--- src/rtl/hazard_scoreboard.sv ---
// ID-stage hazard scoreboard: per-register countdown of results not yet forwardable,
// driving RAW/WAW stalls. Optional stall statistics under HAZARD_STALL_STATS_EN.
module hazard_scoreboard #(
    parameter int NREGS   = 32,
    parameter int REG_AW  = 5,
    parameter int MAX_LAT = 4,
    parameter int LAT_W   = 3
) (
    input  logic              clock,
    input  logic              reset,
    input  logic              issue_valid,
    input  logic              issue_wr,
    input  logic [REG_AW-1:0] issue_rd,
    input  logic [LAT_W-1:0]  issue_lat,
    input  logic [REG_AW-1:0] id_rs,
    input  logic [REG_AW-1:0] id_rt,
    input  logic              id_use_rs,
    input  logic              id_use_rt,
    input  logic              flush,
    output logic              stall,
    output logic              PCWrite,
    output logic              IFID_Write,
    output logic              bubble_idex,
    output logic [NREGS-1:0]  pending
`ifdef HAZARD_STALL_STATS_EN
    ,
    output logic [31:0]       stall_cycles,
    output logic [15:0]       waw_stalls
`endif
);

    logic [LAT_W-1:0] w_cnt [NREGS];
    logic [NREGS-1:0] w_pending;
    logic             w_raw_rs;
    logic             w_raw_rt;
    logic             w_waw;
    logic             w_stall;
    logic             w_fire;

    // Register 0 is hardwired zero, so it reads as never pending.
    assign w_cnt[0]     = '0;
    assign w_pending[0] = 1'b0;

    generate
        for (genvar gi = 1; gi < NREGS; gi++) begin : g_reg
            logic [LAT_W-1:0] r_cnt;

            // A new issue reloads the countdown ahead of the decrement.
            always_ff @(posedge clock) begin
                if (reset) begin
                    r_cnt <= '0;
                end else if (w_fire && issue_wr && (issue_rd == REG_AW'(gi)) && (issue_lat != '0)) begin
                    r_cnt <= issue_lat;
                end else if (r_cnt != '0) begin
                    r_cnt <= r_cnt - LAT_W'(1);
                end
            end

            assign w_cnt[gi]     = r_cnt;
            assign w_pending[gi] = (r_cnt != '0);
        end
    endgenerate

    assign w_raw_rs = id_use_rs && (id_rs != '0) && (w_cnt[id_rs] != '0);
    assign w_raw_rt = id_use_rt && (id_rt != '0) && (w_cnt[id_rt] != '0);
    // An older longer-latency write must not land after a younger shorter one.
    assign w_waw    = issue_wr && (issue_rd != '0) && (w_cnt[issue_rd] > issue_lat);

    assign w_stall  = !reset && issue_valid && !flush && (w_raw_rs || w_raw_rt || w_waw);
    assign w_fire   = issue_valid && !w_stall && !flush;

    assign stall       = w_stall;
    assign PCWrite     = !w_stall;
    assign IFID_Write  = !w_stall;
    assign bubble_idex = w_stall || (flush && !reset);
    assign pending     = reset ? '0 : w_pending;

`ifndef SYNTHESIS
    always_ff @(posedge clock) begin
        if (!reset && issue_valid && issue_wr) begin
            assert (issue_lat <= LAT_W'(MAX_LAT));
        end
    end
`endif

`ifdef HAZARD_STALL_STATS_EN
    logic [31:0] r_stall_cycles;
    logic [15:0] r_waw_stalls;

    // Total stall cycles wrap; WAW stall count saturates.
    always_ff @(posedge clock) begin
        if (reset) begin
            r_stall_cycles <= '0;
            r_waw_stalls   <= '0;
        end else begin
            if (w_stall) begin
                r_stall_cycles <= r_stall_cycles + 32'd1;
            end
            if (w_stall && w_waw && (r_waw_stalls != 16'hFFFF)) begin
                r_waw_stalls <= r_waw_stalls + 16'd1;
            end
        end
    end

    assign stall_cycles = r_stall_cycles;
    assign waw_stalls   = r_waw_stalls;
`endif

endmodule

--- config.mk ---
export PLATFORM = asap7
export DESIGN_NAME = hazard_scoreboard
export DESIGN_NICKNAME = d
export VERILOG_FILES = /design/src/rtl/hazard_scoreboard.sv
export SDC_FILE = /design/constraint.sdc
export NUM_CORES = 1
export LEC_CHECK = 0
export BUFFER_PORTS_ARGS = -buffer_cell BUFx2_ASAP7_75t_R
export CAP_MARGIN = 20
export CORE_UTILIZATION = 48
export CORNER = WC
export CTS_CLUSTER_DIAMETER = 10
export CTS_CLUSTER_SIZE = 25
export DETAILED_ROUTE_END_ITERATION = 12
export PLACE_DENSITY = 0.74
export SLEW_MARGIN = 20
export SYNTH_ARGS = -nofsm -noshare
export SYNTH_HDL_FRONTEND = slang
export SYNTH_SLANG_ARGS = --single-unit
--- constraint.sdc ---
# times in ps, capacitances in fF
create_clock -name clock -period 1196 [get_ports clock]
set_input_delay 59.8 -clock clock [delete_from_list [all_inputs] [get_ports clock]]
set_output_delay 59.8 -clock clock [all_outputs]
set_load 2 [all_outputs]
==> results of run 1 <==
[Yosys cell counts, drive strengths merged]
master  instances  area share [%]
OA211          59             6.2
OR5             7            0.73
XNOR2           7             1.0
AO31            3            0.63
AND3          111             8.7
AO22            3            0.35
AO21           70             5.5
AOI221         11             2.0
AO32            9            0.94
OR3            30             2.4
OR4            12             1.1
AO221          15             2.0
XOR2            6            0.87
BUF            96             6.8
INV            96             3.8
AND4           29             2.7
NAND3           1            0.14
NOR2           45             3.5
DFFHQN         93              24
OA22            6            0.79
AO211           3            0.63
AOI22           3            0.39
OA31            2            0.39
NOR3            2            0.29
AOI211         24             3.8
OA21           79             7.3
OR2            13             1.0
NAND2          49             3.9
OAI21           5            0.52
AND2           43             3.4
AO33            1            0.13
AOI21          36             3.8
TIELO           1           0.039
[critical path: stages]
cell	delay, ps
BUFx2	82
INVx1	130
OA211x2	108
OA21x2	38
OR5x1	76
OA22x2	48
AO22x1	41
AO221x1	70
AND2x2	49
AND3x1	35
AO21x1	36
BUFx2	35
[power breakdown]
part / internal [mW] / leakage (nW) / switching (mW)
registers: 0.0806 / 236 / 0.00680
logic: 0.0341 / 1240 / 0.0339
clock network: 0.0218 / 34.9 / 0.0267
[cell usage in the layout, fill, tap and decap left out, types with 4 or more instances in the layout]
cell and count:
INVx1 94, NOR2x1 45, NAND2x1 49, OA22x2 6
DFFHQNx1 93, BUFx2 66, OA211x2 59, AO221x1 15
OA21x2 79, XNOR2x2 7, INVx3 4, AOI221x1 11
AND2x2 43, OAI21x1 5, OR3x1 30, XOR2x2 6
AO21x1 70, AO32x1 9, AND4x1 29, BUFx4 10
AOI21x1 36, AOI211x1 24, OR5x1 7, OR2x2 13
OR4x1 12, AND3x1 111
[cell families after synthesis]
family                 count (synthesis)
buffers and inverters                192
flip-flops                            93
AND/OR/NAND/NOR                      342
XOR/XNOR                              13
other                                  1
AO/OA/AOI/OAI                        329
[cell type report]
cell class / instances / area (um2) / share of cell area [%]
Tap cell: 112 / 3.27 / 2.86
Clock buffer: 12 / 1.63 / 1.43
Inverter: 96 / 4.24 / 3.71
Clock inverter: 4 / 0.321 / 0.281
Timing Repair Buffer: 71 / 5.39 / 4.72
Sequential cell: 93 / 27.1 / 23.7
Multi-Input combinational cell: 684 / 72.2 / 63.2
Tie cell: 1 / 0.0437 / 0.0383
[through the flow]
step	instances	util [%]	worst slack, ps	power, mW
floorplan	970	-	505	0.149
global route	1073	49.8	303	0.210
CTS	1071	49.7	337	0.204
global placement	1055	48.8	240	0.159
detailed placement	1055	48.8	236	0.159
finish	1073	49.8	319	0.205
[routing by layer]
layer	GRT usage, %	part of all wire (%)	vias up
M1	-	-	3443
M5	2.18	2.2	2
M4	2.76	15	69
M6	0	0.069	0
M2	28.1	35	4990
M3	22.4	48	803
M7	0	0	-
[path summary, 6_finish.rpt]
check,start,slack (ps),end
max,issue_rd[0],319,bubble_idex
max reg2reg,g_reg[13].r_cnt[0]$_SDFFE_PP0P_,401,g_reg[2].r_cnt[1]$_SDFFE_PP0P_
min,reset,23,g_reg[23].r_cnt[0]$_SDFFE_PP0P_
min reg2reg,g_reg[9].r_cnt[0]$_SDFFE_PP0P_,114,g_reg[9].r_cnt[0]$_SDFFE_PP0P_
==> impl_metrics.tcl, run 1 <==
set metrics [dict create \
    outcome "finished, final reports clean" \
    grt_use_total_pct 11.4 \
    largestRegisters "g.r_cnt x93" \
    io_pins 61 \
    gp_congestion 0.629 \
    drive_gt1_share_pct 32.4 \
    start_util_pct 48.4 \
    slew_headroom_pct 21.5 \
    nNetsFinal 981 \
    yosys.area_share.simple_pct 27.8 \
    ys_seq_elements 93 \
    die-area_um2 296 \
    nFillCells 1201 \
    viasPerCell 8.67 \
    finalCritPeriodShare_pct 73.3 \
    rsz0062_at_grt "false" \
    critPathKind "primary input to output port" \
    synth_comb_area_leader "compound AO/OA/AOI/OAI gates" \
    setup_viol 0 \
    gr-total-overflow 0 \
    cts_tree "done" \
    synthXorXnorAreaFrac_pct 1.88 \
    drcViolationCount 0 \
    placed_area_um2 112 \
    wl_m4_um 426 \
    m2Wirelength_um 1000 \
    synth_nets 995 \
    rows 56 \
    die_y_um 17.2 \
    worstPathMaxFanout 29 \
    syn_area_per_cell_um2 0.115 \
    fin_skew_ps 10.0 \
    clk_latency_ps 102 \
    clk_pin_slew_ps 43 \
    cts_resized 0 \
    drtIter0Drc 283 \
    synth-compound-area-share_pct 35.3 \
    cp.required_ps 1136 \
    die_x_um 17.2 \
    maxCapViolations 0 \
    place_hpwl_um 2080 \
    synth.cell_area_um2 111 \
    grt_pass1_wl_um 4310 \
    hold_path_depth 2 \
    vias 9307 \
    rr_worst_depth 13 \
    largest_register_ffs 93 \
    vdd_drop_max_mv 0.560 \
    fin_tns_setup_ps 0 \
    hold_viol 0 \
    wire_per_inst_um 2.69 \
    io_buffers 59 \
    stdcell_area_um2 114 \
    leakage_nw 1510 \
    grt_max_degree 71 \
    cts_htree_levels 3 \
    end_kind "output port" \
    startpoint_type "primary input" \
    fmax_mhz 1140 \
    synth-seq-area-share_pct 24.4 \
    antennaDiodeCount 0 \
    hold_ws_ps 23.0 \
    dr.pass1.iters 6 \
    ant_nets 0 \
    period_needed_ps 877 \
    synth_cells 970 \
    core_um2 229 \
    synthDistinctLibCells 37 \
    syn_to_final_growth_pct 2.81 \
    grt_pass1_vias 7773 \
    regMostFlops "g.r_cnt" \
    cts_buffer_depth 2 \
    hold_class "primary input to flop" \
    power_density_nw_per_um2 1800 \
    m3_length_um 1390 \
    cts_root_buffer "BUFx4" \
    cts_setup_buffers 0 \
    cts_made_buffers 9 \
    drv_slew 0 \
    critPathArrivalTime_ps 817 \
    postCtsHoldBufs 0 \
    yosysWarnings 1 \
    cts.sinks 93 \
    synth-adder-area-share_pct 0 \
    wirelength_um 2890 \
    worstMarginPinSlew_ps 251 \
]
Note: power is estimated with default switching activity, not from simulation.
==> run 2: changes to the inputs <==
Settings changed: ABC_AREA from default to 1, PLACE_DENSITY 0.74 to 0.73.
Clock period 1196 ps to 870 ps, I/O delays scaled along.
==> impl_metrics.tcl, run 2 <==
set metrics [dict create \
    cts_made_buffers 9 \
    leakage_nw 1610 \
    antennaDiodeCount 0 \
    regMostFlops "g.r_cnt" \
    drtIter0Drc 215 \
    rsz0062_at_grt "false" \
    synth_nets 1171 \
    postCtsHoldBufs 0 \
    layout_common_cells "196 x NAND2x1, 182 x AOI21x1, 108 x INVx1" \
    synthTopCellsByArea "DFFHQNx1 20%, AOI21x1 16%, NAND2x1 13%" \
    wire_per_inst_um 2.40 \
    period_needed_ps 717 \
    cts.sinks 93 \
    die_y_um 18.8 \
    m2Wirelength_um 1240 \
    cts_htree_levels 3 \
    path_cells "NAND2x1 -> NOR2x1 -> AND2x2 -> NOR2x1 -> OAI21x1 -> AOI21x1 -> NOR2x1 -> OAI22x1 -> AOI21x1 -> OAI21x1 -> BUFx2 -> NOR2x2 -> BUFx10 -> BUFx10 -> AO21x1 -> AOI21x1" \
    vias 9774 \
    placed_area_um2 138 \
    internal_power_uw 385 \
    outcome "finished, final reports clean" \
    syn_area_per_cell_um2 0.118 \
    vdd_drop_max_mv 1.86 \
    clk_latency_ps 100 \
    wirelength_um 3130 \
    synthDistinctLibCells 35 \
    setup_viol 0 \
    stdcell_area_um2 141 \
    gr-total-overflow 0 \
    grt_pass1_vias 8818 \
    timing.final.ws_setup_ps 153 \
    ant_nets 0 \
    critPathKind "flop to flop" \
    wl_m4_um 345 \
    fin_tns_setup_ps 0 \
    nNetsFinal 1200 \
    grt_max_degree 46 \
    synth-seq-area-share_pct 20.0 \
    worstMarginPinSlew_ps 223 \
    yosysWarnings 1 \
    hold_ws_ps 27.2 \
    maxCapViolations 0 \
    hold_viol 0 \
    ys_seq_elements 93 \
    synth.top_cell.area_share_pct 20.0 \
    finalCritPeriodShare_pct 82.4 \
    switching_share_pct 41.7 \
    synth.cell_area_um2 136 \
    drcViolationCount 0 \
    p_clk_share_pct 10.2 \
    switching_power_uw 277 \
    cts_buffer_depth 2 \
    viasPerCell 7.51 \
    cts_resized 0 \
    grt_pass1_wl_um 4850 \
    core_um2 276 \
    largest_register_ffs 93 \
    fin_skew_ps 8.64 \
    critPathArrivalTime_ps 793 \
    slowest_delay_ps 100 \
    power_frac_comb_pct 59.9 \
    die_x_um 18.8 \
    seq_power_share_pct 29.9 \
    rows 61 \
    place_ws_ps 75.7 \
    drive_gt1_share_pct 23.4 \
    cts_root_buffer "BUFx4" \
    synth_most_common_cell "NAND2x1" \
    yosysTopAreaCell "DFFHQNx1" \
    drv_slew 0 \
    io_pins 61 \
    worstPathMaxFanout 21 \
    hold_class "primary input to flop" \
    async_flop_share_pct 0 \
    cts_setup_buffers 0 \
    grt_use_total_pct 10.7 \
    cts_tree "done" \
    io_buffers 59 \
    gp_congestion 0.614 \
    cp.required_ps 946 \
    m3_length_um 1490 \
    dr.pass1.iters 4 \
    clk_pin_slew_ps 48 \
    place_hpwl_um 2450 \
    netlist_top_cells_count "196 x NAND2x1, 182 x AOI21x1, 109 x INVx1, 98 x NOR2x1, 93 x DFFHQNx1" \
    end_kind "flop" \
    synth_cells 1146 \
    fmax_mhz 1400 \
    slowest_stage "DFFHQNx1" \
    die-area_um2 354 \
    ys.flop_type "DFFHQNx1" \
    power_density_nw_per_um2 4700 \
    slew_headroom_pct 30.4 \
    syn_to_final_growth_pct 3.96 \
    mostFrequentLayoutCell "NAND2x1" \
    startpoint_type "flop" \
    start_util_pct 49.2 \
    largestRegisters "g.r_cnt x93" \
]
## run 2: cell count changes after synthesis, sizes merged, moves of 33 or more
cell,change
OAI21,+78
OA211,-59
XOR2,+43
AND3,-92
NAND2,+152
NOR2,+62
BUF,-36
AOI21,+146
NOR3,+33
OA21,-66
## run 2: power groups by stage
stage               registers, mW  logic [mW]  clock network [mW]
floorplan                   0.198       0.346                   0
global placement            0.203       0.394                   0
detailed placement          0.203       0.397                   0
CTS                         0.198       0.398              0.0672
global route                0.201       0.417              0.0701
finish                      0.198       0.397              0.0673
## run 2: cell families (layout without fill, tap and decap cells)
group | Yosys count | count (layout) | synth area share (%)
compound gates | 369 | 369 | 29.9
xor+xnor | 51 | 51 | 6.03
buf+inv | 180 | 214 | 9.04
flops | 93 | 93 | 20.0
other cells | 1 | 1 | 0.0322
simple gates | 452 | 452 | 35.0
## run 2: stage by stage
step / cells / util [%] / total power, mW
global placement: 1282 / 50.2 / 0.596
detailed placement: 1282 / 50.2 / 0.600
CTS: 1298 / 50.9 / 0.663
global route: 1302 / 51.2 / 0.688
floorplan: 1146 / - / 0.543
finish: 1302 / 51.2 / 0.663
## run 2: worst paths after layout
check / slack [ps] / cells past startpoint / start / endpoint
max: 153 / 16 / g_reg[14].r_cnt[0]$_SDFFE_PP0P_ / g_reg[5].r_cnt[0]$_SDFFE_PP0P_
min reg2reg: 120 / 3 / g_reg[13].r_cnt[2]$_SDFFE_PP0P_ / g_reg[13].r_cnt[2]$_SDFFE_PP0P_
max reg2reg: 153 / 16 / g_reg[14].r_cnt[0]$_SDFFE_PP0P_ / g_reg[5].r_cnt[0]$_SDFFE_PP0P_
min: 27 / 3 / issue_lat[2] / g_reg[28].r_cnt[2]$_SDFFE_PP0P_
## run 2: routing by layer
metal  up-vias  part of all wire (%)  GRT usage (%)
M5           0                   1.6           2.01
M3         583                    48           20.9
M7           -                     0              0
M6           0                     0              0
M2        5402                    40           26.6
M1        3746                     -              -
M4          43                    11           2.72
## run 2: cell type report
| class | instances | area, um2 |
|---|---|---|
| multi-input cells | 872 | 96.3 |
| clock inverters | 3 | 0.277 |
| inverters | 120 | 5.67 |
| fillers | 1455 | 135 |
| tie cells | 1 | 0.0437 |
| clock buffers | 13 | 1.71 |
| flip-flops and latches | 93 | 27.1 |
| well taps | 122 | 3.56 |
| repair buffers | 78 | 6.43 |
## run 2: worst max-delay path, delay by kind of cell, from the launching register on
family	cells	cell delay [ps]
AOI/OAI and AO/OA	7	212
and+or+nand+nor	6	195
buffers and inverters	3	170
DFF	1	100
